`src/rtl/uart_pkg.sv`:
```
// Shared UART definitions: frame constants, receiver state encoding and
// the baud divider helper used by both the transmitter and the receiver.
package uart_pkg;

   localparam int   UART_DATA_BITS = 8;
   localparam logic UART_IDLE      = 1'b1;

   typedef enum logic [2:0] {
      RX_IDLE,
      RX_START,
      RX_DATA,
      RX_STOP,
      RX_WAIT_IDLE
   } uart_rx_state_t;

   // Clocks per bit minus one; the bit period is uart_divider()+1 clocks.
   function automatic int uart_divider(input int clock_rate, input int baud);
      return clock_rate / baud;
   endfunction

endpackage

```
`src/rtl/sync_2ff.sv`:
```
// Two-flop synchroniser for signals crossing into the clk domain.
module sync_2ff #(
   parameter int               Width      = 1,
   parameter logic [Width-1:0] ResetValue = '0
) (
   input  logic             clk,
   input  logic             nrst,
   input  logic [Width-1:0] d_i,
   output logic [Width-1:0] q_o
);

   logic [Width-1:0] meta_q;
   logic [Width-1:0] sync_q;

   // NOTE: sequential state uses non-blocking assignments only, so every
   // flop samples the pre-edge value of its neighbour.
   always_ff @(posedge clk or negedge nrst) begin
      if (!nrst) begin
         meta_q <= ResetValue;
         sync_q <= ResetValue;
      end else begin
         meta_q <= d_i;
         sync_q <= meta_q;
      end
   end

   assign q_o = sync_q;

endmodule

```
`src/rtl/uartrx.sv`:
```
// UART receiver: samples 8N1/8N2 frames mid-bit and hands bytes to a
// valid/ack consumer, flagging framing errors and overruns.
module uartrx
   import uart_pkg::*;
#(
   parameter int Baud      = 10_000_000,
   parameter int ClockRate = 50_000_000
) (
   input  logic       clk,
   input  logic       nrst,
   input  logic       rx,
   output logic [7:0] rx_data,
   output logic       rx_valid,
   input  logic       rx_ack,
   output logic       frame_err,
   output logic       overrun
);

   localparam int              RxDivider = uart_divider(ClockRate, Baud);
   localparam int              CntW      = $clog2(RxDivider + 1);
   localparam logic [CntW-1:0] HalfLoad  = CntW'(RxDivider / 2);
   localparam logic [CntW-1:0] FullLoad  = CntW'(RxDivider);
   localparam logic [2:0]      LastIdx   = 3'(UART_DATA_BITS - 1);

   generate
      if (RxDivider < 3) begin : g_divider_check
         $error("uartrx: ClockRate/Baud must be at least 3");
      end
   endgenerate

   uart_rx_state_t  state_q, state_d;
   logic [CntW-1:0] cnt_q, cnt_d;
   logic [2:0]      idx_q, idx_d;
   logic [7:0]      shift_q, shift_d;
   logic [7:0]      data_q, data_d;
   logic            valid_q, valid_d;
   logic            ferr_q, ferr_d;
   logic            ovr_q, ovr_d;
   logic            rx_prev_q;
   logic            rx_s;
   logic            sample;

   sync_2ff #(
      .Width      (1),
      .ResetValue (UART_IDLE)
   ) u_rx_sync (
      .clk  (clk),
      .nrst (nrst),
      .d_i  (rx),
      .q_o  (rx_s)
   );

   assign sample = (cnt_q == '0);

   // NOTE: every signal driven here gets a default first, so no path through
   // the case statement can leave a latch behind.
   always_comb begin
      state_d = state_q;
      cnt_d   = cnt_q;
      idx_d   = idx_q;
      shift_d = shift_q;
      data_d  = data_q;
      valid_d = valid_q;
      ferr_d  = 1'b0;
      ovr_d   = ovr_q;

      if (rx_ack && valid_q) begin
         valid_d = 1'b0;
         ovr_d   = 1'b0;
      end

      if (state_q inside {RX_START, RX_DATA, RX_STOP}) begin
         cnt_d = sample ? FullLoad : cnt_q - 1'b1;
      end

      unique case (state_q)
         RX_IDLE: begin
            if (rx_prev_q && !rx_s) begin
               cnt_d   = HalfLoad;
               state_d = RX_START;
            end
         end
         RX_START: begin
            if (sample) begin
               idx_d   = '0;
               state_d = rx_s ? RX_IDLE : RX_DATA;
            end
         end
         RX_DATA: begin
            if (sample) begin
               shift_d[idx_q] = rx_s;
               idx_d          = idx_q + 1'b1;
               if (idx_q == LastIdx) state_d = RX_STOP;
            end
         end
         RX_STOP: begin
            if (sample) begin
               if (rx_s) begin
                  // Ack in the commit cycle has already cleared the old byte.
                  data_d  = shift_q;
                  valid_d = 1'b1;
                  if (valid_q && !rx_ack) ovr_d = 1'b1;
                  state_d = RX_IDLE;
               end else begin
                  ferr_d  = 1'b1;
                  state_d = RX_WAIT_IDLE;
               end
            end
         end
         RX_WAIT_IDLE: begin
            if (rx_s) state_d = RX_IDLE;
         end
         default: state_d = RX_IDLE;
      endcase
   end

   always_ff @(posedge clk or negedge nrst) begin
      if (!nrst) begin
         state_q   <= RX_IDLE;
         cnt_q     <= '0;
         idx_q     <= '0;
         shift_q   <= '0;
         data_q    <= '0;
         valid_q   <= 1'b0;
         ferr_q    <= 1'b0;
         ovr_q     <= 1'b0;
         rx_prev_q <= UART_IDLE;
      end else begin
         state_q   <= state_d;
         cnt_q     <= cnt_d;
         idx_q     <= idx_d;
         shift_q   <= shift_d;
         data_q    <= data_d;
         valid_q   <= valid_d;
         ferr_q    <= ferr_d;
         ovr_q     <= ovr_d;
         rx_prev_q <= rx_s;
      end
   end

   assign rx_data   = data_q;
   assign rx_valid  = valid_q;
   assign frame_err = ferr_q;
   assign overrun   = ovr_q;

endmodule

```
`config.mk`:
```
export PLATFORM = asap7
export DESIGN_NAME = uartrx
export DESIGN_NICKNAME = d
export VERILOG_FILES = /design/src/rtl/uart_pkg.sv /design/src/rtl/sync_2ff.sv /design/src/rtl/uartrx.sv
export SDC_FILE = /design/constraint.sdc
export NUM_CORES = 1
export LEC_CHECK = 0
export BUFFER_PORTS_ARGS = -buffer_cell BUFx2_ASAP7_75t_R
export CAP_MARGIN = 20
export CORE_MARGIN = 2.5
export CORE_UTILIZATION = 40
export CORNER = WC
export DETAILED_ROUTE_END_ITERATION = 7
export SYNTH_ARGS = -nofsm -noshare
export SYNTH_HDL_FRONTEND = slang
export SYNTH_SLANG_ARGS = --single-unit
```
`constraint.sdc`:
```
# times in ps, capacitances in fF
create_clock -name clk -period 520 [get_ports clk]
set_input_delay 78 -clock clk [delete_from_list [all_inputs] [get_ports clk]]
set_output_delay 78 -clock clk [all_outputs]
set_load 0.5 [all_outputs]
```
==> results.py, run 1 <==
metrics = {
    "clock_network": {
        "root_buffer": "BUFx2",
        "clock_latency_ps": 74,
        "cts_tree": "done",
        "cts_inserted_buffers": 5,
        "clk_pin_slew_ps": 43,
        "clkSinkCount": 31,
        "postCtsSetupBuffers": 0,
        "cts_max_level": 2,
        "cts_buffer_depth": 2,
    },
    "floorplanning": {
        "fp.dieH_um": 12.6,
        "ioPinCount": 15,
        "die_w_um": 12.6,
        "core_area_um2": 55.1,
        "dieArea_um2": 159,
        "start_util": 0.421,
        "num_rows": 27,
    },
    "final_layout": {
        "area_growth_pct": 16.4,
        "multi_input_area_um2": 9.03,
        "nFillCells": 292,
        "diodes": 0,
        "final_nets": 206,
        "layout-drive-gt1-share": 0.291,
        "regArea_um2": 11.8,
    },
    "sta": {
        "skew_ps": 6.46,
        "tns_ps": 0,
        "fmax_mhz": 2320,
        "rsz0062_at_grt": "false",
        "fin_crit_ps": 431,
        "worstMarginPinSlew_ps": 213,
        "hold_viol": 0,
        "finalMaxSlewViolations": 0,
        "setup_viol": 0,
        "period_share": 0.828,
        "slew_headroom": 0.334,
    },
    "status": {
        "status": "finished, final reports clean",
    },
    "global_route": {
        "grt_start_max_net_pins": 32,
        "grtUsageTotal": 0.0299,
        "grt.overflow.total": 0,
        "grt_pass1_vias": 1333,
        "grt_pass1_wl_um": 632,
    },
    "detailed_routing": {
        "ant_nets": 0,
        "first_iter_violations": 60,
        "wirelength_um": 371,
        "num_vias": 1474,
        "wl_per_cell_um": 1.44,
        "firstDrtPassIters": 2,
        "vias_per_cell": 5.74,
        "drc": 0,
    },
    "synth": {
        "ys_top_cells_by_area": "DFFASRHQNx1 (51%), OA21x2 (7.0%), NAND2x1 (6.0%)",
        "synth_ff_type": "DFFASRHQNx1",
        "synthDistinctLibCells": 29,
        "synth.largest_area_cell": "DFFASRHQNx1",
        "synth_common_cells": "DFFASRHQNx1 (31), INVx1 (24), NAND2x1 (16), OA21x2 (16), OR3x1 (7)",
        "postSynthCellCount": 156,
        "synth.most_common_cell": "DFFASRHQNx1",
        "ys_seq_area_frac": 0.507,
        "ys_ff_latch": 31,
        "synth_area_per_cell_um2": 0.149,
        "yosys_warnings": 1,
        "async_flop_share": 1.00,
        "syn-cell-area_um2": 23.2,
        "yosysTopAreaCellShare": 0.507,
    },
    "placement": {
        "port-buffer-count": 14,
        "post-dp-hpwl_um": 282,
        "place_congestion": 0.517,
    },
    "power": {
        "total_power_w": 0.000210,
        "ir_drop_mv": 1.63,
        "p_leak_nw": 243,
        "power_density_mw_per_mm2": 7780,
    },
    "worst_setup_path": {
        "worst-path-max-fanout": 6,
        "critPathCaptureType": "register",
        "worstRegToRegCells": 5,
        "path_class": "reg -> reg",
        "worstPathArrival_ps": 479,
        "critPathRequiredTime_ps": 569,
        "critPathLaunchType": "register",
    },
    "worst_hold_path": {
        "min_path_type": "in -> reg",
        "hold_depth": 2,
    },
    "flow_run": {
        "max_cap_violations": 0,
    },
}
-- stage by stage --
step / setup slack (ps) / instances / cell area (um2) / hold slack, ps / utilization
after floorplan: 148 / 186 / 24.5 / 35.2 / -
after global placement: 102 / 248 / 26.1 / 69.5 / 0.474
after detailed placement: 98.7 / 248 / 26.1 / 72.7 / 0.474
after CTS: 90.7 / 257 / 27.0 / 21.6 / 0.490
after global routing: 79.5 / 257 / 27.0 / 17.6 / 0.490
final: 89.4 / 257 / 27.0 / 24.6 / 0.490
-- sequential cells by signal (all words and copies together) (netlist names) --
name              count
rx_valid              1
state_q               3
idx_q                 3
rx_data               8
u_rx_sync.q_o         1
rx_prev_q             1
u_rx_sync.meta_q      1
cnt_q                 3
shift_q               8
frame_err             1
overrun               1
-- worst paths after layout --
| check | from | end | slack, ps |
|---|---|---|---|
| max in group asynchronous | nrst | rx_prev_q | 379 |
| max | cnt_q[0] | shift_q[6] | 89 |
| min | rx | u_rx_sync.meta_q | 25 |
| min in group asynchronous | nrst | rx_data[4] | 32 |
| max reg2reg | cnt_q[0] | shift_q[6] | 89 |
| min reg2reg | u_rx_sync.meta_q | u_rx_sync.q_o | 70 |
-- area by class of cell --
class / instances / area share
sequential: 31 / 0.435
inverter: 25 / 0.0411
clock buffer: 8 / 0.0292
multi-input combinational: 89 / 0.334
timing repair buffer: 19 / 0.0513
tie: 31 / 0.0502
tap: 54 / 0.0583
-- cells in the final DEF, fill, tap and decap left out, types with 5 or more instances in the layout --
| cell type | count |
|---|---|
| AND3x1 | 6 |
| OA21x2 | 16 |
| TIEHIx1 | 31 |
| INVx1 | 24 |
| AND4x1 | 5 |
| OR3x1 | 7 |
| DFFASRHQNx1 | 31 |
| NOR2x1 | 5 |
| NAND2x1 | 16 |
| BUFx2 | 25 |
| AOI21x1 | 6 |
-- per-layer routing --
| metal | vias to the layer above | global-route usage | routed length (um) |
|---|---|---|---|
| M4 | 12 | 0.0137 | 30 |
| M5 | 0 | 0.00952 | 9 |
| M7 | - | 0 | 0 |
| M6 | 0 | 0 | 0 |
| M3 | 61 | 0.0575 | 182 |
| M1 | 574 | - | - |
| M2 | 827 | 0.0646 | 148 |
-- cell families (layout without fill, tap and decap cells) --
logic type      count (synthesis)  in the layout  synth area share
buf+inv                        35             52             0.102
other cells                     1             31           0.00189
simple gates                   56             56             0.235
flops                          31             31             0.507
xor+xnor                        2              2            0.0138
compound gates                 31             31             0.141
-- critical path: stages, from the launching register on --
cell	delay, ps
DFFASRHQNx1	126
AND4x1	91
BUFx2	51
AND4x2	65
AND3x1	41
OA21x2	31
-- power breakdown --
group          internal, W  switching, W   total, W
clock            0.0000192     0.0000179  0.0000371
sequential       0.0000721     0.0000190  0.0000911
combinational    0.0000430     0.0000386  0.0000818
-- timing repair --
item,in CTS,in global routing
gates resized for setup,0,0
endpoints found under the hold margin,1,0
endpoints found under the setup margin,0,0
hold buffers,1,0
(Power assumes the default switching activity.)
==> inputs of run 2 (changes only) <==
Clock period 520 ps to 410 ps, I/O delays scaled along.
==> run 2 against run 1 <==
  * Power is 29% higher
  * Hold slack worse by 16 ps
  * Register-to-register slack worse by 54 ps
  * Non-clock buffer count is 7 higher
  * Sequential cell count stayed put
  * Critical path depth is 1 lower
  * Critical path type unchanged
  * Final cell count is 2.3% higher
  * Sequential power is 21% higher
  * Global-route usage is 0.060 points higher
  * Clock power is 25% higher
  * Maximum frequency is 15% higher
==> results.py, run 2 (same netlist as run 1, synthesis figures left out) <==
metrics = {
    "final_layout": {
        "layout-drive-gt1-share": 0.311,
        "mostFrequentLayoutCells": "DFFASRHQNx1 (31), TIEHIx1 (31), BUFx2 (30), INVx1 (24)",
        "multi_input_area_um2": 9.03,
        "diodes": 0,
        "nFillCells": 286,
        "fin_area_um2": 27.5,
        "final_nets": 213,
        "area_growth_pct": 18.5,
        "fin_util": 0.498,
        "regArea_um2": 11.8,
        "finalNonFillerCells": 263,
    },
    "placement": {
        "place_congestion": 0.514,
        "dpl_cell_area_um2": 26.6,
        "dp_slack_ps": 42.1,
        "port-buffer-count": 14,
        "post-dp-hpwl_um": 285,
        "dp_cells": 254,
    },
    "detailed_routing": {
        "firstDrtPassIters": 3,
        "route.m3.wl_um": 181,
        "drc": 0,
        "wl_m4_um": 26,
        "wl_per_cell_um": 1.43,
        "num_vias": 1490,
        "ant_nets": 0,
        "first_iter_violations": 16,
        "vias_per_cell": 5.67,
        "wirelength_um": 375,
        "wirelength_m2_um": 158,
    },
    "clock_network": {
        "root_buffer": "BUFx2",
        "clk_pin_slew_ps": 42,
        "hold_buffers": 1,
        "postCtsSetupBuffers": 0,
        "cts_tree": "done",
        "clkSinkCount": 31,
        "clock_latency_ps": 73,
        "cts_buffer_depth": 2,
        "cts_resized": 0,
        "cts_max_level": 2,
        "cts_inserted_buffers": 5,
    },
    "power": {
        "p_int_w": 0.000173,
        "p_sw_frac": 0.358,
        "pwr-share-clk": 0.171,
        "combPwrFrac": 0.420,
        "switching_power_w": 0.0000966,
        "ir_drop_mv": 2.21,
        "power_density_mw_per_mm2": 9830,
        "p_leak_nw": 252,
        "power.share.sequential": 0.409,
    },
    "sta": {
        "slew_headroom": 0.520,
        "setup_viol": 0,
        "fmax_mhz": 2670,
        "finalMaxSlewViolations": 0,
        "skew_ps": 6.29,
        "worstMarginPinSlew_ps": 153,
        "finalWorstSetupSlack_ps": 35.6,
        "fin_crit_ps": 374,
        "rsz0062_at_grt": "false",
        "period_share": 0.913,
        "hold_viol": 0,
        "tns_ps": 0,
    },
    "worst_setup_path": {
        "path_class": "reg -> reg",
        "critPathRequiredTime_ps": 458,
        "cp-startpoint": "state_q[1]",
        "r2r-start": "state_q[1]",
        "critPathCaptureType": "register",
        "worst-path-max-fanout": 8,
        "critPathLaunchType": "register",
        "worstPathArrival_ps": 422,
    },
    "status": {
        "status": "finished, final reports clean",
    },
    "flow_run": {
        "max_cap_violations": 0,
    },
    "global_route": {
        "grt_start_max_net_pins": 23,
        "grtUsageTotal": 0.0305,
        "grt_pass1_wl_um": 643,
        "grt_pass1_vias": 1340,
        "grt.overflow.total": 0,
    },
    "worst_hold_path": {
        "min-delay-start": "rx",
        "min_path_type": "in -> reg",
    },
    "floorplanning": {
        "die_w_um": 12.6,
        "fp.dieH_um": 12.6,
        "dieArea_um2": 159,
        "start_util": 0.421,
        "num_rows": 27,
        "ioPinCount": 15,
        "core_area_um2": 55.1,
    },
}
[run 2: power groups by stage]
| stage | registers (W) | clock network (W) | logic (W) |
|---|---|---|---|
| 2_1_floorplan | 0.000106 | 0 | 0.0000987 |
| 3_3_place_gp | 0.000112 | 0 | 0.000112 |
| 3_5_place_dp | 0.000112 | 0 | 0.000114 |
| 4_1_cts | 0.000111 | 0.0000473 | 0.000114 |
| 5_1_grt | 0.000112 | 0.0000499 | 0.000121 |
| 6_report | 0.000110 | 0.0000462 | 0.000113 |
[run 2: worst paths after layout]
check / cells after the start / slack, ps / to
setup / recovery: 4 / 36 / shift_q[6]
hold / removal: 2 / 8 / u_rx_sync.meta_q
setup reg to reg: 4 / 36 / shift_q[6]
hold reg to reg: 1 / 70 / u_rx_sync.q_o
max in group asynchronous: 3 / 257 / cnt_q[2]
min in group asynchronous: 2 / 24 / rx_data[4]
[run 2: area by class of cell]
class,instances,area share
sequential,31,0.428
tie,31,0.0494
multi-input combinational,89,0.329
timing repair buffer,26,0.0695
clock buffer,7,0.0271
tap,54,0.0573
inverter,25,0.0403
[run 2: critical path, stage by stage (launching register included)]
cell         delay [ps]
DFFASRHQNx1         124
INVx1                72
AND4x2               81
AND3x1               41
OA21x2               31
[run 2: per-stage QoR]
stage / hold WS (ps) / power [W]
3_5_place_dp: 68.4 / 0.000226
6_report: 8.45 / 0.000270
5_1_grt: 2.20 / 0.000283
4_1_cts: 1.07 / 0.000272
2_1_floorplan: 18.7 / 0.000205
3_3_place_gp: 68.8 / 0.000224
[run 2: routing by layer]
metal  vias to the layer above  part of all wire  GRT usage
M7                           -                 0          0
M6                           0                 0          0
M5                           0             0.024     0.0118
M4                          15             0.069     0.0110
M3                          56              0.48     0.0562
M2                         832              0.42     0.0696
M1                         587                 -          -
==> inputs of run 3 (changes only) <==
Settings changed: ABC_AREA set to 1, SLEW_MARGIN set to 10.
==> run 3 against run 2 <==
  * Clock-buffer cell count unchanged
  * Sequential power is 23% lower
  * Synthesized area grew 7.1%
  * First-iteration DRC count grew 81%
  * Sequential cell count did not move
  * Maximum frequency fell by 1.4%
  * Critical path depth grew 2
  * Via count down 2.6%
  * Non-clock buffer count unchanged
  * Die area rose by 4.3%
  * Critical endpoint is now idx_q[2]
  * Largest power group unchanged
==> results.py, run 3 <==
metrics = {
    "clock_network": {
        "clock_latency_ps": 73,
        "root_buffer": "BUFx2",
        "cts_resized": 0,
        "clkSinkCount": 31,
        "postCtsSetupBuffers": 0,
        "cts_tree": "done",
        "cts_max_level": 2,
        "hold_buffers": 2,
        "cts_inserted_buffers": 5,
        "cts_buffer_depth": 2,
        "clk_pin_slew_ps": 43,
    },
    "sta": {
        "hold_viol": 0,
        "rsz0062_at_grt": "false",
        "period_share": 0.926,
        "setup_viol": 0,
        "skew_ps": 6.00,
        "finalMaxSlewViolations": 0,
        "fin_crit_ps": 380,
        "finalWorstSetupSlack_ps": 30.3,
        "tns_ps": 0,
        "fmax_mhz": 2630,
        "slew_headroom": 0.525,
        "worstMarginPinSlew_ps": 152,
    },
    "final_layout": {
        "layout-drive-gt1-share": 0.223,
        "nFillCells": 335,
        "final_nets": 228,
        "area_growth_pct": 20.4,
        "mostFrequentLayoutCells": "BUFx2 (31), DFFASRHQNx1 (31), TIEHIx1 (31), INVx1 (27), OAI21x1 (26)",
        "fin_area_um2": 29.9,
        "fin_util": 0.505,
        "diodes": 0,
    },
    "synth": {
        "synthXorXnorAreaFrac": 0,
        "yosys_warnings": 1,
        "synth_compound_area_frac": 0.176,
        "yosysTopAreaCellShare": 0.473,
        "synth_ff_type": "DFFASRHQNx1",
        "ys_ff_latch": 31,
        "synth.largest_area_cell": "DFFASRHQNx1",
        "synthAdderAreaFrac": 0,
        "synth_comb_area_leader": "simple AND/OR/NAND/NOR gates",
        "async_flop_share": 1.00,
        "ys_seq_area_frac": 0.473,
        "synth_common_cells": "DFFASRHQNx1 (31), INVx1 (27), OAI21x1 (26), NAND2x1 (25), NOR2x1 (12)",
        "synthDistinctLibCells": 22,
        "postSynthCellCount": 163,
        "ys_top_cells_by_area": "DFFASRHQNx1 (47%), OAI21x1 (12%), NAND2x1 (8.8%)",
        "synthSimpleGateAreaFrac": 0.267,
        "synth_area_per_cell_um2": 0.152,
        "synth.most_common_cell": "DFFASRHQNx1",
        "syn-cell-area_um2": 24.8,
    },
    "global_route": {
        "grtUsageTotal": 0.0320,
        "grt_start_max_net_pins": 22,
        "grt_pass1_wl_um": 690,
        "grt.overflow.total": 0,
        "grt_pass1_vias": 1464,
    },
    "placement": {
        "dp_slack_ps": 32.8,
        "dpl_cell_area_um2": 28.9,
        "port-buffer-count": 14,
        "place_congestion": 0.526,
        "post-dp-hpwl_um": 323,
    },
    "detailed_routing": {
        "ant_nets": 0,
        "num_vias": 1452,
        "vias_per_cell": 5.19,
        "wirelength_um": 387,
        "firstDrtPassIters": 3,
        "wl_per_cell_um": 1.38,
        "first_iter_violations": 29,
        "drc": 0,
    },
    "worst_setup_path": {
        "critPathRequiredTime_ps": 455,
        "path_common_cell": "AOI21x1",
        "cp_top_family": "flip-flops",
        "path_buf_inv": 1,
        "critPathLaunchType": "register",
        "worst-path-stages": 6,
        "path_class": "reg -> reg",
        "cp-startpoint": "state_q[2]",
        "cp_slowest_cell": "DFFASRHQNx1",
        "path_cells": "INVx3 -> AOI21x1 -> NAND2x1 -> NOR2x1 -> AND2x2 -> AOI21x1",
        "critPathCaptureType": "register",
        "worst-path-max-fanout": 5,
        "worstRegToRegCells": 6,
        "worstPathArrival_ps": 425,
        "slowest_delay_ps": 141,
        "r2r-start": "state_q[2]",
    },
    "flow_run": {
        "max_cap_violations": 0,
    },
    "status": {
        "status": "finished, final reports clean",
    },
    "power": {
        "p_leak_nw": 284,
        "ir_drop_mv": 1.95,
        "power_density_mw_per_mm2": 8260,
    },
    "floorplanning": {
        "fp.dieH_um": 12.9,
        "start_util": 0.419,
        "ioPinCount": 15,
        "num_rows": 28,
        "dieArea_um2": 166,
        "core_area_um2": 59.2,
        "die_w_um": 12.9,
    },
    "worst_hold_path": {
        "min_path_type": "in -> reg",
        "min-delay-start": "rx",
        "hold_depth": 2,
    },
}
==> run 3: metal layers <==
layer  up-vias  wire (um)  track usage  share of wire
M2         809        154       0.0684           0.40
M6           0          0            0              0
M7           -          0            0              0
M4          13         18       0.0128          0.047
M5           0         10      0.00908          0.026
M1         596          -            -              -
M3          34        205       0.0646           0.53
==> run 3: cell families after synthesis <==
kind of cell | count (synthesis)
flops | 31
other cells | 1
simple gates | 60
compound gates | 39
buf+inv | 32
==> run 3: path summary, 6_finish.rpt <==
kind / to / slack [ps]
min in group asynchronous: rx_data[3] / 23
min reg2reg: u_rx_sync.q_o / 67
max reg2reg: idx_q[2] / 30
max in group asynchronous: shift_q[7] / 255
max: idx_q[2] / 30
min: u_rx_sync.meta_q / 9
==> run 3: worst reg2reg max path, stage by stage, from the launching register on <==
cell and delay, ps:
DFFASRHQNx1 141, INVx3 36, AOI21x1 35, NAND2x1 34, NOR2x1 41, AND2x2 47, AOI21x1 18
==> run 3: layout make-up <==
type	instances	area [um2]	share of cell area
tap	56	1.63	0.0546
multi-input combinational	99	11.0	0.367
tie	31	1.36	0.0454
timing repair buffer	26	1.90	0.0634
sequential	31	11.8	0.393
clock buffer	7	0.744	0.0249
inverter	30	1.53	0.0512
==> run 3: stage by stage <==
step	total power (W)	hold WS, ps	cells
6_report	0.000247	8.79	280
3_3_place_gp	0.000200	68.9	270
4_1_cts	0.000250	1.54	279
2_1_floorplan	0.000183	18.7	193
5_1_grt	0.000260	2.09	280
3_5_place_dp	0.000203	68.9	270
==> run 3: power by group <==
part | internal [W] | total [W] | switching [W]
sequential | 0.0000701 | 0.0000847 | 0.0000145
clock | 0.0000241 | 0.0000465 | 0.0000224
combinational | 0.0000427 | 0.000116 | 0.0000729
total | 0.000137 | 0.000247 | 0.000110
